===== config.mk =====
export PLATFORM = asap7
export DESIGN_NAME = pong_referee
export DESIGN_NICKNAME = d
export VERILOG_FILES = /design/src/rtl/pong_pkg.sv /design/src/rtl/pong_paddle_hit.sv /design/src/rtl/pong_referee.sv
export SDC_FILE = /design/constraint.sdc
export NUM_CORES = 1
export LEC_CHECK = 0
export BUFFER_PORTS_ARGS = -buffer_cell BUFx2_ASAP7_75t_R
export CORE_ASPECT_RATIO = 0.5
export CORE_MARGIN = 0.75
export CORE_UTILIZATION = 54
export CORNER = TC
export DETAILED_ROUTE_END_ITERATION = 10
export GPL_ROUTABILITY_DRIVEN = 0
export PLACE_DENSITY = 0.78
export SLEW_MARGIN = 5
export SYNTH_ARGS = -nofsm -noshare
export SYNTH_HDL_FRONTEND = slang
export SYNTH_SLANG_ARGS = --single-unit

===== constraint.sdc =====
# times in ps, capacitances in fF
create_clock -name clk -period 365 [get_ports clk]
set_clock_uncertainty 10 [all_clocks]
set_input_delay 18.25 -clock clk [delete_from_list [all_inputs] [get_ports clk]]
set_output_delay 18.25 -clock clk [all_outputs]
set_load 2 [all_outputs]

===== src/rtl/pong_pkg.sv =====
// Shared pong constants: screen, ball and paddle geometry,
// referee FSM states and winner codes.
package pong_pkg;

  localparam int SCREEN_W    = 640;
  localparam int SCREEN_H    = 480;
  localparam int BALL_SIZE   = 10;
  localparam int PADDLE_W    = 8;
  localparam int PADDLE_H    = 64;
  localparam int PADDLE_L_X  = 16;
  localparam int PADDLE_R_X  = 616;
  localparam int WIN_SCORE   = 7;
  localparam int SERVE_DELAY = 60;

  localparam int CNT_W = $clog2(SERVE_DELAY);

  typedef enum logic [2:0] {
    IDLE,
    SERVE_WAIT,
    PLAY,
    POINT,
    GAME_OVER
  } ref_state_t;

  localparam logic [1:0] WIN_NONE  = 2'b00;
  localparam logic [1:0] WIN_LEFT  = 2'b01;
  localparam logic [1:0] WIN_RIGHT = 2'b10;

endpackage


===== src/rtl/pong_paddle_hit.sv =====
// Combinational ball/paddle overlap test for one paddle.
// All sums are 11 bits wide so edge arithmetic never wraps.
module pong_paddle_hit
  import pong_pkg::*;
#(
  parameter int PADDLE_X = PADDLE_L_X
) (
  input  logic [9:0] ball_x,
  input  logic [9:0] ball_y,
  input  logic [9:0] paddle_y,
  output logic       hit
);

  localparam logic [10:0] X_LO = 11'(PADDLE_X);
  localparam logic [10:0] X_HI = 11'(PADDLE_X + PADDLE_W);
  localparam logic [10:0] BS   = 11'(BALL_SIZE);
  localparam logic [10:0] PH   = 11'(PADDLE_H);

  logic [10:0] bx;
  logic [10:0] by;
  logic [10:0] py;

  assign bx = {1'b0, ball_x};
  assign by = {1'b0, ball_y};
  assign py = {1'b0, paddle_y};

  assign hit = (bx < X_HI)
            && (bx + BS > X_LO)
            && (by + BS > py)
            && (by < py + PH);

endmodule


===== src/rtl/pong_referee.sv =====
// Pong referee: paddle hits, misses, scoring and serve timing.
// Optional PONG_SPEEDUP_EN adds a per-rally hit counter.
module pong_referee
  import pong_pkg::*;
(
  input  logic       clk,
  input  logic       rst_n,
  input  logic       tick,
  input  logic [9:0] ball_x,
  input  logic [9:0] ball_y,
  input  logic       ball_left,
  input  logic [9:0] paddle_l_y,
  input  logic [9:0] paddle_r_y,
  input  logic       start,
  output logic       bounce_x,
  output logic       serve,
  output logic       serve_left,
  output logic       play_en,
  output logic [3:0] score_l,
  output logic [3:0] score_r,
  output logic [1:0] winner,
  output logic [1:0] speed_level
);

  localparam logic [9:0] MISS_R = 10'(SCREEN_W - BALL_SIZE);
  localparam logic [3:0] WIN    = 4'(WIN_SCORE);
  localparam logic [CNT_W-1:0] CNT_LAST = CNT_W'(SERVE_DELAY - 1);

  ref_state_t state, state_n;
  logic [CNT_W-1:0] cnt, cnt_n;
  logic cool, cool_n;
  logic left_pt, left_pt_n;
  logic bounce_n, serve_n, serve_left_n, play_n;
  logic [3:0] score_l_n, score_r_n;
  logic [1:0] winner_n;

  logic hit_l, hit_r, hit, miss_l, miss_r;

  pong_paddle_hit #(.PADDLE_X(PADDLE_L_X)) u_hit_l (
    .ball_x   (ball_x),
    .ball_y   (ball_y),
    .paddle_y (paddle_l_y),
    .hit      (hit_l)
  );

  pong_paddle_hit #(.PADDLE_X(PADDLE_R_X)) u_hit_r (
    .ball_x   (ball_x),
    .ball_y   (ball_y),
    .paddle_y (paddle_r_y),
    .hit      (hit_r)
  );

  assign hit    = !cool && (ball_left ? hit_l : hit_r);
  assign miss_l = ball_left && (ball_x == 10'd0);
  assign miss_r = !ball_left && (ball_x >= MISS_R);

  always_ff @(posedge clk or negedge rst_n) begin
    if (!rst_n) begin
      state      <= IDLE;
      cnt        <= '0;
      cool       <= 1'b0;
      left_pt    <= 1'b0;
      bounce_x   <= 1'b0;
      serve      <= 1'b0;
      serve_left <= 1'b0;
      play_en    <= 1'b0;
      score_l    <= 4'd0;
      score_r    <= 4'd0;
      winner     <= WIN_NONE;
    end else begin
      state      <= state_n;
      cnt        <= cnt_n;
      cool       <= cool_n;
      left_pt    <= left_pt_n;
      bounce_x   <= bounce_n;
      serve      <= serve_n;
      serve_left <= serve_left_n;
      play_en    <= play_n;
      score_l    <= score_l_n;
      score_r    <= score_r_n;
      winner     <= winner_n;
    end
  end

  always_comb begin
    state_n      = state;
    cnt_n        = cnt;
    cool_n       = cool;
    left_pt_n    = left_pt;
    bounce_n     = 1'b0;
    serve_n      = 1'b0;
    serve_left_n = serve_left;
    score_l_n    = score_l;
    score_r_n    = score_r;
    winner_n     = winner;
    // cooldown only masks hits for the tick right after a bounce
    if (tick) cool_n = 1'b0;
    unique case (state)
      IDLE, GAME_OVER: begin
        if (start) begin
          state_n      = SERVE_WAIT;
          cnt_n        = '0;
          serve_left_n = 1'b0;
          score_l_n    = 4'd0;
          score_r_n    = 4'd0;
          winner_n     = WIN_NONE;
        end
      end
      SERVE_WAIT: begin
        if (tick) begin
          if (cnt == CNT_LAST) begin
            serve_n = 1'b1;
            state_n = PLAY;
          end else begin
            cnt_n = cnt + 1'b1;
          end
        end
      end
      PLAY: begin
        if (tick) begin
          if (hit) begin
            bounce_n = 1'b1;
            cool_n   = 1'b1;
          end else if (miss_l) begin
            left_pt_n    = 1'b0;
            serve_left_n = 1'b1;
            state_n      = POINT;
          end else if (miss_r) begin
            left_pt_n    = 1'b1;
            serve_left_n = 1'b0;
            state_n      = POINT;
          end
        end
      end
      POINT: begin
        cnt_n   = '0;
        state_n = SERVE_WAIT;
        if (left_pt) begin
          if (score_l != WIN) score_l_n = score_l + 4'd1;
          if (score_l_n == WIN) begin
            winner_n = WIN_LEFT;
            state_n  = GAME_OVER;
          end
        end else begin
          if (score_r != WIN) score_r_n = score_r + 4'd1;
          if (score_r_n == WIN) begin
            winner_n = WIN_RIGHT;
            state_n  = GAME_OVER;
          end
        end
      end
      default: state_n = IDLE;
    endcase
    play_n = (state_n == PLAY);
  end

`ifdef PONG_SPEEDUP_EN
  logic [3:0] hits;

  always_ff @(posedge clk or negedge rst_n) begin
    if (!rst_n) begin
      hits <= 4'd0;
    end else if (serve_n) begin
      hits <= 4'd0;
    end else if (bounce_n && hits != 4'd12) begin
      hits <= hits + 4'd1;
    end
  end

  assign speed_level = (hits >= 4'd12) ? 2'd3 : hits[3:2];
`else
  assign speed_level = 2'd0;
`endif

endmodule

===== asap7_excerpts/config.mk =====
# Some lines of asap7/config.mk
# A value set with ?= is a default, which the design's own settings replace.
export DONT_USE_CELLS          = *x1p*_ASAP7* *xp*_ASAP7*
export DONT_USE_CELLS          += SDF* ICG*
export MIN_ROUTING_LAYER       ?= M2
export MIN_CLK_ROUTING_LAYER   ?= M4
export MAX_ROUTING_LAYER       ?= M7

===== asap7_excerpts/tech.lef =====
# Some lines of asap7/lef/asap7_tech_1x_201209.lef
LAYER M2
  TYPE ROUTING ;
  DIRECTION HORIZONTAL ;
  WIDTH 0.018 ;
  PITCH 0.045 0.036 ;
END M2
LAYER M3
  TYPE ROUTING ;
  DIRECTION VERTICAL ;
  PITCH 0.036 ;
  WIDTH 0.018 ;
END M3
LAYER M4
  TYPE ROUTING ;
  DIRECTION HORIZONTAL ;
  PITCH 0.048 ;
  WIDTH 0.024 ;
END M4
LAYER M5
  TYPE ROUTING ;
  DIRECTION VERTICAL ;
  PITCH 0.048 ;
  WIDTH 0.024 ;
END M5
LAYER M6
  TYPE ROUTING ;
  DIRECTION HORIZONTAL ;
  PITCH 0.064 ;
  WIDTH 0.032 ;
END M6
LAYER M7
  TYPE ROUTING ;
  DIRECTION VERTICAL ;
  PITCH 0.064 ;
  WIDTH 0.032 ;
  TYPE ROUTING ;
  DIRECTION VERTICAL ;
END M7
# Some lines of asap7/lef/asap7sc7p5t_28_R_1x_220121a.lef
SITE asap7sc7p5t
  CLASS CORE ;
  SIZE 0.054 BY 0.270 ;
END asap7sc7p5t

===== asap7_excerpts/setRC.tcl =====
# Some lines of asap7/setRC.tcl
# kohm/um and fF/um, for estimates until the routed wires are extracted.
set_layer_rc -layer M2 -resistance 4.62311E-02 -capacitance 1.84542E-01
set_layer_rc -layer M3 -resistance 3.63251E-02 -capacitance 1.53955E-01
set_layer_rc -layer M4 -resistance 2.03083E-02 -capacitance 1.89434E-01
set_layer_rc -layer M5 -resistance 1.93005E-02 -capacitance 1.71593E-01
set_layer_rc -layer M6 -resistance 1.18619E-02 -capacitance 1.76146E-01
set_layer_rc -layer M7 -resistance 1.25311E-02 -capacitance 1.47030E-01
set_wire_rc -signal -resistance 3.23151E-02 -capacitance 1.73323E-01
set_wire_rc -clock -resistance 5.13971E-02 -capacitance 1.44549E-01

===== asap7_excerpts/cells.lib =====
/* Parts of the Liberty data used for synthesis and timing (excerpt, values as in the source). It
   holds, for a selection of cell families, the type with the most instances after synthesis of the
   first run. Some cells of the worst setup path after layout of the first run are included. Some of
   that path's arcs have their delay table, in full. Further tables are examples, with their first
   few index points only. All files have the units and conditions of the first. Other cells,
   attributes and tables are omitted. */
/* asap7/lib/NLDM/asap7sc7p5t_AO_RVT_TT_nldm_211120.lib.gz */
library (asap7sc7p5t_AO_RVT_TT_nldm_211120) {
  delay_model : table_lookup;
  capacitive_load_unit (1,ff);
  leakage_power_unit : "1pW";
  time_unit : "1ps";
  voltage_unit : "1V";
  input_threshold_pct_fall : 50;
  input_threshold_pct_rise : 50;
  nom_temperature : 25;
  nom_voltage : 0.7;
  output_threshold_pct_fall : 50;
  output_threshold_pct_rise : 50;
  slew_lower_threshold_pct_fall : 10;
  slew_lower_threshold_pct_rise : 10;
  slew_upper_threshold_pct_fall : 90;
  slew_upper_threshold_pct_rise : 90;
  operating_conditions (PVT_0P7V_25C) {
    process : 1;
    temperature : 25;
    voltage : 0.7;
  }
  power_lut_template (power_template_7x7_x1) {
    variable_1 : input_transition_time;
    variable_2 : total_output_net_capacitance;
  }
  cell (AO21x1_ASAP7_75t_R) {
    area : 0.08748;
    leakage_power () {
      value : 121.333;
    }
    pin (Y) {
      direction : output;
      function : "(A1 * A2) + (B)";
      max_capacitance : 46.08;
      internal_power () {
        related_pin : "B";
        when : "(!A1 * !A2)";
        rise_power (power_template_7x7_x1) {
          index_1 ("5, 10, 20");
          index_2 ("0.72, 1.44, 2.88");
          values ( \
            "0.101072, 0.105126, 0.108445", \
            "0.096912, 0.100737, 0.104178", \
            "0.092836, 0.0960597, 0.100402" \
          );
        }
      }
    }
    pin (A1) {
      direction : input;
      capacitance : 0.556025;
    }
    pin (A2) {
      direction : input;
      capacitance : 0.57002;
    }
    pin (B) {
      direction : input;
      capacitance : 0.570737;
    }
  }
}
/* asap7/lib/NLDM/asap7sc7p5t_INVBUF_RVT_TT_nldm_220122.lib.gz */
library (asap7sc7p5t_INVBUF_RVT_TT_nldm_211120) {
  cell (INVx1_ASAP7_75t_R) {
    area : 0.04374;
    leakage_power () {
      value : 51.1588;
    }
    pin (Y) {
      direction : output;
      function : "!A";
      max_capacitance : 46.08;
    }
    pin (A) {
      direction : input;
      capacitance : 0.619928;
    }
  }
}
/* asap7/lib/NLDM/asap7sc7p5t_OA_RVT_TT_nldm_211120.lib.gz */
library (asap7sc7p5t_OA_RVT_TT_nldm_211120) {
  cell (OA21x2_ASAP7_75t_R) {
    area : 0.10206;
    leakage_power () {
      value : 177.822;
    }
    pin (Y) {
      direction : output;
      function : "(A1 * B) + (A2 * B)";
      max_capacitance : 92.16;
    }
    pin (A1) {
      direction : input;
      capacitance : 0.554684;
    }
    pin (A2) {
      direction : input;
      capacitance : 0.584891;
    }
    pin (B) {
      direction : input;
      capacitance : 0.572654;
    }
  }
}
/* asap7/lib/NLDM/asap7sc7p5t_SEQ_RVT_TT_nldm_220123.lib */
library (asap7sc7p5t_SEQ_RVT_TT_nldm_220123) {
  lu_table_template (delay_template_7x7) {
    variable_1 : input_net_transition;
    variable_2 : total_output_net_capacitance;
  }
  power_lut_template (passive_power_template_7x1) {
    variable_1 : input_transition_time;
  }
  cell (DFFASRHQNx1_ASAP7_75t_R) {
    area : 0.37908;
    leakage_power () {
      value : 288.555;
    }
    pin (QN) {
      direction : output;
      function : "IQN";
      max_capacitance : 46.08;
      timing () {
        related_pin : "CLK";
        timing_sense : non_unate;
        timing_type : rising_edge;
        cell_fall (delay_template_7x7) {
          index_1 ("5, 10, 20, 40, 80, 160, 320");
          index_2 ("0.72, 1.44, 2.88, 5.76, 11.52, 23.04, 46.08");
          values ( \
            "52.3163, 58.133, 67.2161, 80.6453, 102.26, 141.037, 216.121", \
            "54.0278, 59.8579, 68.9454, 82.3745, 103.994, 142.767, 217.848", \
            "57.3852, 63.2169, 72.3062, 85.7377, 107.359, 146.133, 221.215", \
            "63.0432, 68.8819, 77.9739, 91.4094, 113.046, 151.79, 226.828", \
            "71.2421, 77.1001, 86.1947, 99.6339, 121.274, 160.028, 235.072", \
            "82.509, 88.3227, 97.4044, 110.844, 132.466, 171.227, 246.26", \
            "97.6352, 103.419, 112.47, 125.896, 147.549, 186.348, 261.403" \
          );
        }
      }
    }
    pin (CLK) {
      direction : input;
      capacitance : 0.462899;
      internal_power () {
        when : "(!D * !RESETN * !SETN * !QN)";
        rise_power (passive_power_template_7x1) {
          index_1 ("5, 10, 20");
          values ( \
            "0.267014, 0.264108, 0.259228" \
          );
        }
      }
    }
    pin (D) {
      direction : input;
      capacitance : 0.561679;
    }
    pin (RESETN) {
      direction : input;
      capacitance : 0.73979;
    }
    pin (SETN) {
      direction : input;
      capacitance : 1.07945;
    }
    ff (IQN,IQNN) {
      clear : "!SETN";
      clocked_on : "CLK";
      next_state : "!D";
      preset : "!RESETN";
    }
  }
}
/* asap7/lib/NLDM/asap7sc7p5t_SIMPLE_RVT_TT_nldm_211120.lib.gz */
library (asap7sc7p5t_SIMPLE_RVT_TT_nldm_211120) {
  lu_table_template (delay_template_7x7_x1) {
    variable_1 : input_net_transition;
    variable_2 : total_output_net_capacitance;
  }
  cell (AND2x2_ASAP7_75t_R) {
    area : 0.08748;
    pin (Y) {
      direction : output;
      function : "(A * B)";
      max_capacitance : 92.16;
      timing () {
        related_pin : "A";
        timing_sense : positive_unate;
        timing_type : combinational;
        cell_fall (delay_template_7x7_x1) {
          index_1 ("5, 10, 20, 40, 80, 160, 320");
          index_2 ("1.44, 2.88, 5.76, 11.52, 23.04, 46.08, 92.16");
          values ( \
            "19.9919, 23.1239, 28.4419, 38.1415, 57.0317, 94.551, 169.473", \
            "21.725, 24.9537, 30.1952, 40.002, 58.8645, 96.4032, 171.287", \
            "25.4196, 28.5315, 33.8085, 43.554, 62.4467, 99.9708, 174.893", \
            "32.0602, 35.2617, 40.5906, 50.3558, 69.2527, 106.786, 181.715", \
            "42.0096, 45.4473, 51.0381, 60.9304, 79.8153, 117.313, 192.227", \
            "56.0245, 59.8294, 65.762, 75.786, 94.7709, 132.358, 207.182", \
            "75.3548, 79.7091, 86.2756, 96.7841, 115.751, 153.2, 228.1" \
          );
        }
      }
    }
    pin (A) {
      direction : input;
      capacitance : 0.483326;
    }
    pin (B) {
      direction : input;
      capacitance : 0.526322;
    }
  }
  cell (AND3x1_ASAP7_75t_R) {
    area : 0.08748;
    leakage_power () {
      value : 100.76;
    }
    pin (Y) {
      direction : output;
      function : "(A * B * C)";
      max_capacitance : 46.08;
    }
    pin (A) {
      direction : input;
      capacitance : 0.589755;
    }
    pin (B) {
      direction : input;
      capacitance : 0.553015;
    }
    pin (C) {
      direction : input;
      capacitance : 0.55229;
    }
  }
  cell (OR2x2_ASAP7_75t_R) {
    area : 0.08748;
    pin (Y) {
      direction : output;
      function : "(A) + (B)";
      max_capacitance : 92.16;
      timing () {
        related_pin : "A";
        timing_sense : positive_unate;
        timing_type : combinational;
        cell_fall (delay_template_7x7_x1) {
          index_1 ("5, 10, 20, 40, 80, 160, 320");
          index_2 ("1.44, 2.88, 5.76, 11.52, 23.04, 46.08, 92.16");
          values ( \
            "23.2918, 26.7255, 32.4017, 42.4112, 61.4513, 99.0137, 173.956", \
            "24.6665, 28.09, 33.7801, 43.8243, 62.8844, 100.444, 175.38", \
            "27.2694, 30.695, 36.3814, 46.4346, 65.4767, 103.042, 177.969", \
            "31.9169, 35.3714, 41.1203, 51.1075, 70.1353, 107.706, 182.579", \
            "38.7276, 42.3863, 48.3044, 58.5858, 77.6791, 115.239, 190.132", \
            "48.0485, 51.9842, 58.2556, 68.774, 88.0652, 125.72, 200.74", \
            "60.8858, 65.2665, 72.0401, 82.9915, 102.564, 140.017, 214.952" \
          );
        }
      }
    }
    pin (A) {
      direction : input;
      capacitance : 0.506717;
    }
    pin (B) {
      direction : input;
      capacitance : 0.520764;
    }
  }
}

# Cells and area after synthesis of the first run, for the excerpt's cell types
[synth_cell_usage]
columns = ["cell_type", "count", "area_um2"]
rows = [
  ["INVx1", 51, 2.231],
  ["AO21x1", 33, 2.887],
  ["AND3x1", 26, 2.274],
  ["DFFASRHQNx1", 25, 9.477],
  ["OA21x2", 20, 2.041],
  ["AND2x2", 13, 1.137],
  ["OR2x2", 13, 1.137],
  ["other types (33)", 178, 20.951],
  ["total", 359, 42.136],
]

# Cell delays on the worst setup path of the routed design of the first run
# With extracted wires. A load is pins plus wire; the timer also models wire resistance, so a delay can differ from the table's value at that load.
[layout_launch]
path_kind = "reg-to-reg"
launch_clk_at_ps = 53.4
[layout_arcs]
columns = ["cell_type", "pins", "edge_in_out", "wire_delay_in_ps", "input_slew_ps", "fanout", "load_fF", "cell_delay_ps"]
rows = [
  ["DFFASRHQNx1", "CLK -> QN", "rise -> fall", 0.0, 27.5, 5, 4.33, 80.9],
  ["AND2x2", "A -> Y", "fall -> fall", 0.7, 50.0, 5, 3.85, 39.4],
  ["OA211x2", "B -> Y", "fall -> fall", 0.6, 19.6, 1, 0.62, 37.7],
  ["OR2x2", "A -> Y", "fall -> fall", 0.1, 12.8, 4, 3.58, 30.0],
  ["OR3x1", "C -> Y", "fall -> fall", 0.4, 18.9, 2, 1.51, 34.8],
  ["OR3x1", "C -> Y", "fall -> fall", 0.2, 18.0, 1, 0.89, 31.6],
  ["XNOR2x2", "B -> Y", "fall -> rise", 0.1, 13.7, 1, 0.76, 29.3],
  ["AND3x1", "C -> Y", "rise -> rise", 0.1, 9.6, 1, 0.65, 23.8],
]
[layout_capture]
arrival_ps = 362.9
t_required_ps = 392.0
slack_ps = 29.2

==> impl_results.md, run 1 <==
- Status: finished with violations
- Violated checks: hold timing
- Buf+Inv Stages, Crit Path: 0
- CP Class: register to register
- Post-Syn Instances: between 300 and 400
- CTS tree: done
- Yosys warns: 1
- Core Area: roughly 74 µm²
- Comb pwr share: 0.548
- DR WL/cell: around 1.6 µm
- # IOs: ~60
- Clock power frac: 0.161
- Storage cell area: 9.48 µm²
- Ys async rst share: 1.00
- Netlist cell types: 40
- Most common cell after layout, fill and taps aside: BUFx2
- Via count: 3529
- Total die area: ~110 µm²
- Vias in the first global route: approximately 3500
- Period Utilization, post-route: 0.920
- Measured slew at the worst slew-check pin: around 110 ps
- Footprint of the multi-input gates: about 29 µm²
- Count of final hold-check violations: 15
- # port buffers: between 50 and 60
- Commonest non-fill, non-tap cells in the layout: BUFx2, INVx1, AO21x1, AND3x1
- Pwr dens: approximately 6400 mW/mm²
- Top FF cell, synth: DFFASRHQNx1
- Sw frac: 0.370
- Die span in x: approximately 14 µm
- Total negative slack: 0 ps
- Max clock buf depth: 2
- Synthesized area: 42.1 µm²
- DP Wirelength: ~670 µm
- Layout Cells excl Fill: 495
- Most frequent cell on the critical path: OR3x1
- Unrepaired setup endpoints after global routing: false
- Switching Power: about 120 µW
- Setup Buffers After CTS: 0
- Setup ws final: around 29 ps
- Post_cts resized: 0
- Achievable Freq: between 2000 and 3000 MHz
- Clock Latency Late Sink: around 55 ps
- TritonCTS buffer count: 3
- Largest net degree at the start of global routing: 26
- Initial Utilization: 0.569
- Drt initial violations: 57
- Final nets: between 400 and 500
- Critical Path End Type: register
- TritonRoute pass-1 iters: 4
- Layout area overhead: 17.8%
- Ant diodes: 0
- GR Util All Layers: 0.0942
- Worst setup SP type: register
- P_int: 200 µW
- Worst hold-check path type: primary input to async pin
- Reg power frac: 0.291
- DRT Wirelength: approximately 810 µm
- Max-cap viol count: 0
- Slew headroom: 0.663
- DRC violations left: 0
- Peak VDD IR: around 0.0028 V
- DRT antenna net count: 0
- Final Slew Violations: 0
- Fillers: 420
- GR Overflow Total: 0
- Die height: 7.75 µm
- Mapped Avg Cell Area: ~0.12 µm²
- Min Clock Period, post-route: between 300 and 400 ps
- Hold_ws: -3.69 ps
- Place WS: around 1.4 ps
- WP data arrival: 363 ps
- CTS H-tree lvls: 1
- #FFs+latches synth: 25
- Cell count after placement: about 490
- Sequential cell area fraction in the yosys report: 0.225
- Register clock-pin slew on the reported worst setup and hold paths: ~28 ps
- Req. time, crit path: slightly below 400 ps
- Finish-stage setup viols: 0
- Worst Path Max Fanout: 5
- Critical path's slowest cell: DFFASRHQNx1
- Hold Buf Count CTS: 6
- CP delay by family, top: simple AND/OR/NAND/NOR gates
- CP Cell Sequence: AND2x2 -> OA211x2 -> OR2x2 -> OR3x1 -> OR3x1 -> XNOR2x2 -> AND3x1
- CTS Sinks: 25
- Placement row count: 22
- Max incr delay on CP: around 81 ps
- Root Driver: BUFx4
- First-pass GRT wire length: ~1.4 mm
- Share of layout cells above drive strength 1: 0.406
- Util after Layout: 0.670
- Static leakage: around 0.038 µW
- Vias per cell: around 7.1
==> sequential cells by signal (all words and copies together), names as in the netlist <==
name        flops
cool            1
serve           1
serve_left      1
score_l         4
left_pt         1
cnt             6
play_en         1
winner          2
state           3
score_r         4
bounce_x        1
==> synth_stat cells (all sizes together), types with 3 or more instances <==
master	n	area [µm²]
AO32	4	0.467
NAND2	18	1.57
OA21	20	2.04
AO221	11	1.60
OAI21	7	0.816
AND3	26	2.27
OA211	12	1.40
DFFASRHQN	25	9.48
AO22	5	0.656
XNOR2	18	2.96
INV	51	2.23
NOR2	7	0.612
AND4	8	0.816
NAND3	4	0.642
AO21	34	2.99
OR4	5	0.525
OR3	18	1.57
MAJ	8	1.05
BUF	20	1.74
AO222	4	0.700
AOI21	7	0.816
AND2	14	1.28
XOR2	7	1.12
OR5	3	0.350
OR2	13	1.14
==> path summary, 6_finish.rpt <==
check | slack (ps) | startpoint | to | depth (start not counted)
worst max-delay path | 29 | state[2] | cnt[5] | 7
worst min-delay path | -4 | rst_n | score_r[0] | 3
worst max register to register | 29 | state[2] | cnt[5] | 7
worst min register to register | 57 | winner[1] | winner[1] | 2
max in group asynchronous | 321 | rst_n | cnt[5] | 3
min in group clk | 1 | tick | serve | 3
==> worst min-delay path, cell delays in order <==
cell and delay, ps:
BUFx2 13, BUFx2 16, BUFx2 53
==> power groups by stage <==
stage	sequential (µW)	clock [µW]	combinational [µW]
6_report	92.5	51.0	174
5_1_grt	93.4	53.6	182
4_1_cts	92.3	51.1	173
3_5_place_dp	94.2	0	171
3_3_place_gp	93.5	0	168
2_1_floorplan	94.2	0	136
==> layer usage <==
layer  routed length (µm)  track usage
M5                     28       0.0233
M6                      0            0
M4                     54       0.0170
M3                    437        0.227
M7                      0            0
M2                    291        0.183
==> per-stage QoR <==
step / power [µW] / area [µm²] / hold slack, ps
6_report: 317 / 49.6 / -3.69
5_1_grt: 329 / 49.6 / 0.0938
4_1_cts: 317 / 49.6 / 0.398
3_5_place_dp: 265 / 48.7 / 30.9
3_3_place_gp: 262 / 48.7 / 29.2
2_1_floorplan: 231 / 43.2 / -12.9
==> logic make-up (layout without fill, tap and decap cells) <==
logic type               count (synthesis)  count (layout)  synth area share
buffers and inverters                   71             138            0.0941
adder cells (fa/ha/maj)                  8               8            0.0249
AND/OR/NAND/NOR                        117             117             0.259
other                                    2              27           0.00208
XOR/XNOR                                25              25            0.0969
AO/OA/AOI/OAI                          111             111             0.298
flip-flops                              25              25             0.225
==> cell type report <==
type	count	area share
tie cells	27	0.0238
well taps	44	0.0259
multi-input cells	261	0.577
flip-flops and latches	25	0.191
inverters	51	0.0450
clock buffers	4	0.0103
repair buffers	83	0.128
No activity file was read; power rests on OpenSTA's default activity.
==> run 2: changes to the inputs <==
--- a/config.mk
+++ b/config.mk
@@ -5,6 +5,7 @@
 export SDC_FILE = /design/constraint.sdc
 export NUM_CORES = 1
 export LEC_CHECK = 0
+export ABC_AREA = 1
 export BUFFER_PORTS_ARGS = -buffer_cell BUFx2_ASAP7_75t_R
 export CORE_ASPECT_RATIO = 0.5
 export CORE_MARGIN = 0.75
@@ -12,7 +13,7 @@
 export CORNER = TC
 export DETAILED_ROUTE_END_ITERATION = 10
 export GPL_ROUTABILITY_DRIVEN = 0
-export PLACE_DENSITY = 0.78
+export PLACE_DENSITY = 0.77
 export SLEW_MARGIN = 5
 export SYNTH_ARGS = -nofsm -noshare
 export SYNTH_HDL_FRONTEND = slang
==> constraint.sdc (replaced) <==
# times in ps, capacitances in fF
create_clock -name clk -period 365 [get_ports clk]
set_clock_uncertainty 10 [all_clocks]
set_input_delay 54.75 -clock clk [delete_from_list [all_inputs] [get_ports clk]]
set_output_delay 54.75 -clock clk [all_outputs]
set_load 2 [all_outputs]
==> impl_results.md, run 2 <==
- Status: completed
- Pwr dens: 4750 mW/mm² (-26%)
- Achievable Freq: 3060 MHz (+2.9%)
- Initial Utilization: 0.568 (-0.00110)
- Comb pwr share: 0.536 (-0.012)
- Synthesized-area fraction occupied by xor and xnor cells: 0.0594 (-0.0374)
- Reg power frac: 0.264 (-0.027)
- DRC violations left: 0 (unchanged)
- CTS Sinks: 25 (unchanged)
- Post-synth top cells: INVx1, NOR2x1, NAND2x1
- Share of layout cells above drive strength 1: 0.266 (-0.140)
- Post-synthesis compound-gate area fraction: 0.272 (-0.0262)
- Worst setup SP type: register
- Yosys warns: 1 (unchanged)
- TritonRoute pass-1 iters: 3 (-1)
- Req. time, crit path: 391 ps (about the same)
- # IOs: 61 (unchanged)
- Register clock-pin slew on the reported worst setup and hold paths: 27 ps (about the same)
- Final nets: 561 (+13%)
- Drt initial violations: 67 (+18%)
- Ant diodes: 0 (unchanged)
- Synth top area share: 0.207 (-0.0183)
- Netlist cell types: 37 (-7.5%)
- Switching Power: 106 µW (-9.7%)
- Worst hold-check path type: primary input to async pin
- Largest family of logic cells by synthesized area: simple AND/OR/NAND/NOR gates
- Worst Path Max Fanout: 5 (unchanged)
- Top Registers: cnt x6, score_l x4, score_r x4
- Most frequent cell after synthesis: INVx1
- Placement row count: 23 (+4.5%)
- Sw frac: 0.419 (+0.0486)
- Min Clock Period, post-route: 326 ps (-9.55 ps)
- Hold_ws: 2.02 ps (+5.70 ps)
- Synthesized area: 45.9 µm² (+8.9%)
- Total die area: 117 µm² (+7.5%)
- Largest net degree at the start of global routing: 26 (unchanged)
- Die span in x: 14.5 µm (+3.9%)
- Design Area, Final: 53.4 µm² (+7.6%)
- M3 WL: 357 µm (-18%)
- Die height: 8.02 µm (+3.5%)
- CP Class: register to register
- DRT antenna net count: 0 (unchanged)
- Layout area overhead: 16.4%
- Max clock buf depth: 2 (unchanged)
- #FFs+latches synth: 25 (unchanged)
- Util after Layout: 0.660 (-0.00915)
- Setup Buffers After CTS: 0 (unchanged)
- Top reg by flops: cnt
- Synth area leaders: DFFASRHQNx1, NOR2x1, INVx1
- Sequential cell area fraction in the yosys report: 0.207 (-0.0183)
- Period Utilization, post-route: 0.894 (-0.0262)
- DR WL/cell: 1.34 µm (-18%)
- M2 wire length: 314 µm (+7.9%)
- Post-Syn Instances: 425 (+18%)
- Finish-stage setup viols: 0 (unchanged)
- First-pass GRT wire length: 1.32 mm (-4.7%)
- Vias per cell: 6.29 (-12%)
- Critical Path End Type: register
- Core Area: 80.8 µm² (+9.1%)
- Ys async rst share: 1.00 (unchanged)
- Clock Latency Late Sink: 54 ps (about the same)
- Measured slew at the worst slew-check pin: 105 ps (-3.32 ps)
- Root Driver: BUFx4
- WP data arrival: 352 ps (-11 ps)
- Final Slew Violations: 0 (unchanged)
- Largest register FFs: 6 (unchanged)
- DRT Wirelength: 750 µm (-7.5%)
- P_int: 147 µW (-26%)
- M4 wire length: 53 µm (-1.9%)
- Clock power frac: 0.200 (+0.039)
- DP Wirelength: 674 µm (+0.97%)
- CTS tree: done
- GR Overflow Total: 0 (unchanged)
- CTS H-tree lvls: 1 (unchanged)
- Commonest non-fill, non-tap cells in the layout: INVx1, BUFx2, NOR2x1, NAND2x1, AOI21x1
- Total negative slack: 0 ps (unchanged)
- Vias in the first global route: 3340 (-4.1%)
- Placed cell areas: 52.8 µm² (+8.5%)
- Simple-Gate Fraction of Synth Area: 0.338 (+0.0794)
- Top FF cell, synth: DFFASRHQNx1
- Slew headroom: 0.673 (+0.0104)
- # port buffers: 58 (unchanged)
- Synth area leader: DFFASRHQNx1
- Most common cell after layout, fill and taps aside: INVx1
- Unrepaired setup endpoints after global routing: false
- TritonCTS buffer count: 3 (unchanged)
- Via count: 3529 (unchanged)
- Peak VDD IR: 0.00261 V (-8.2%)
- Post_cts resized: 0 (unchanged)
- Mapped Avg Cell Area: 0.108 µm² (-8.0%)
- Setup ws final: 38.7 ps (+9.55 ps)
- GR Util All Layers: 0.0822 (-0.0119)
- Count of final hold-check violations: 0 (-15)
- Adder-cell share of the synthesized area: 0.0172 (-0.00775)
- Place WS: 4.01 ps (+2.63 ps)
- Max-cap viol count: 0 (unchanged)
- Static leakage: 0.0384 µW (+0.92%)
- Hold Buf Count CTS: 1 (-5)
run 2: cell count changes after synthesis, moves of 7 or more:
cell     change
XOR2x2       +7
OAI21x1     +15
INVx1       +42
NAND2x1     +21
OR3x1       -10
OA211x2      -8
BUFx2        -9
AO221x1     -10
AOI21x1     +24
XNOR2x2     -10
NOR2x1      +50
AND4x1       -7
OR2x2       -12
run 2: area by class of cell:
class	count	area (µm²)
multi-input cells	296	31.5
fillers	472	27.4
inverters	94	4.13
tie cells	27	1.18
flip-flops and latches	25	9.48
well taps	46	1.34
repair buffers	69	5.23
clock buffers	4	0.510
run 2: worst paths after layout:
| path | start | endpoint | slack [ps] | cells after the start |
|---|---|---|---|---|
| setup / recovery | state[0] | cnt[5] | 39 | 10 |
| hold / removal | rst_n | score_l[1] | 2 | 1 |
| setup reg to reg | state[0] | cnt[5] | 39 | 10 |
| hold reg to reg | cool | cool | 57 | 3 |
| max in group asynchronous | rst_n | serve | 318 | 1 |
| min in group clk | start | state[2] | 15 | 3 |
run 2: metal layers:
layer / vias to the layer above / share of wire / global-route usage
M1: 1513 / - / -
M2: 1824 / 0.42 / 0.204
M3: 154 / 0.48 / 0.160
M4: 38 / 0.071 / 0.0116
M5: 0 / 0.032 / 0.0231
M6: 0 / 0 / 0
M7: - / 0 / 0
run 2: power groups by stage:
stage,clock network (µW),registers (µW),logic (µW)
finish,50.6,67.0,136
global route,53.0,67.6,144
CTS,50.8,66.9,136
detailed placement,0,68.6,136
global placement,0,68.6,135
floorplan,0,68.1,111
run 2: kinds of logic (layout without fill, tap and decap cells):
family                     count (synthesis)  in the layout
and+or+nand+nor                          161            161
xor gates and xnor gates                  17             17
adders and majority gates                  6              6
buffers and inverters                    102            167
AOI/OAI and AO/OA                        112            112
DFF                                       25             25
other                                      2             27
run 2: stage by stage:
stage / power, µW / instances
after global routing: 265 / 561
after detailed placement: 204 / 556
after global placement: 203 / 556
after floorplan: 179 / 450
after CTS: 254 / 561
final: 253 / 561
run 2: worst max-delay path: stages, from the launching register on:
cell,delay [ps]
DFFASRHQNx1,67
INVx1,17
NAND2x1,24
NOR2x1,29
INVx1,18
AOI21x1,12
NOR2x1,21
AND3x1,36
NAND2x1,24
OR3x1,36
AOI21x1,13
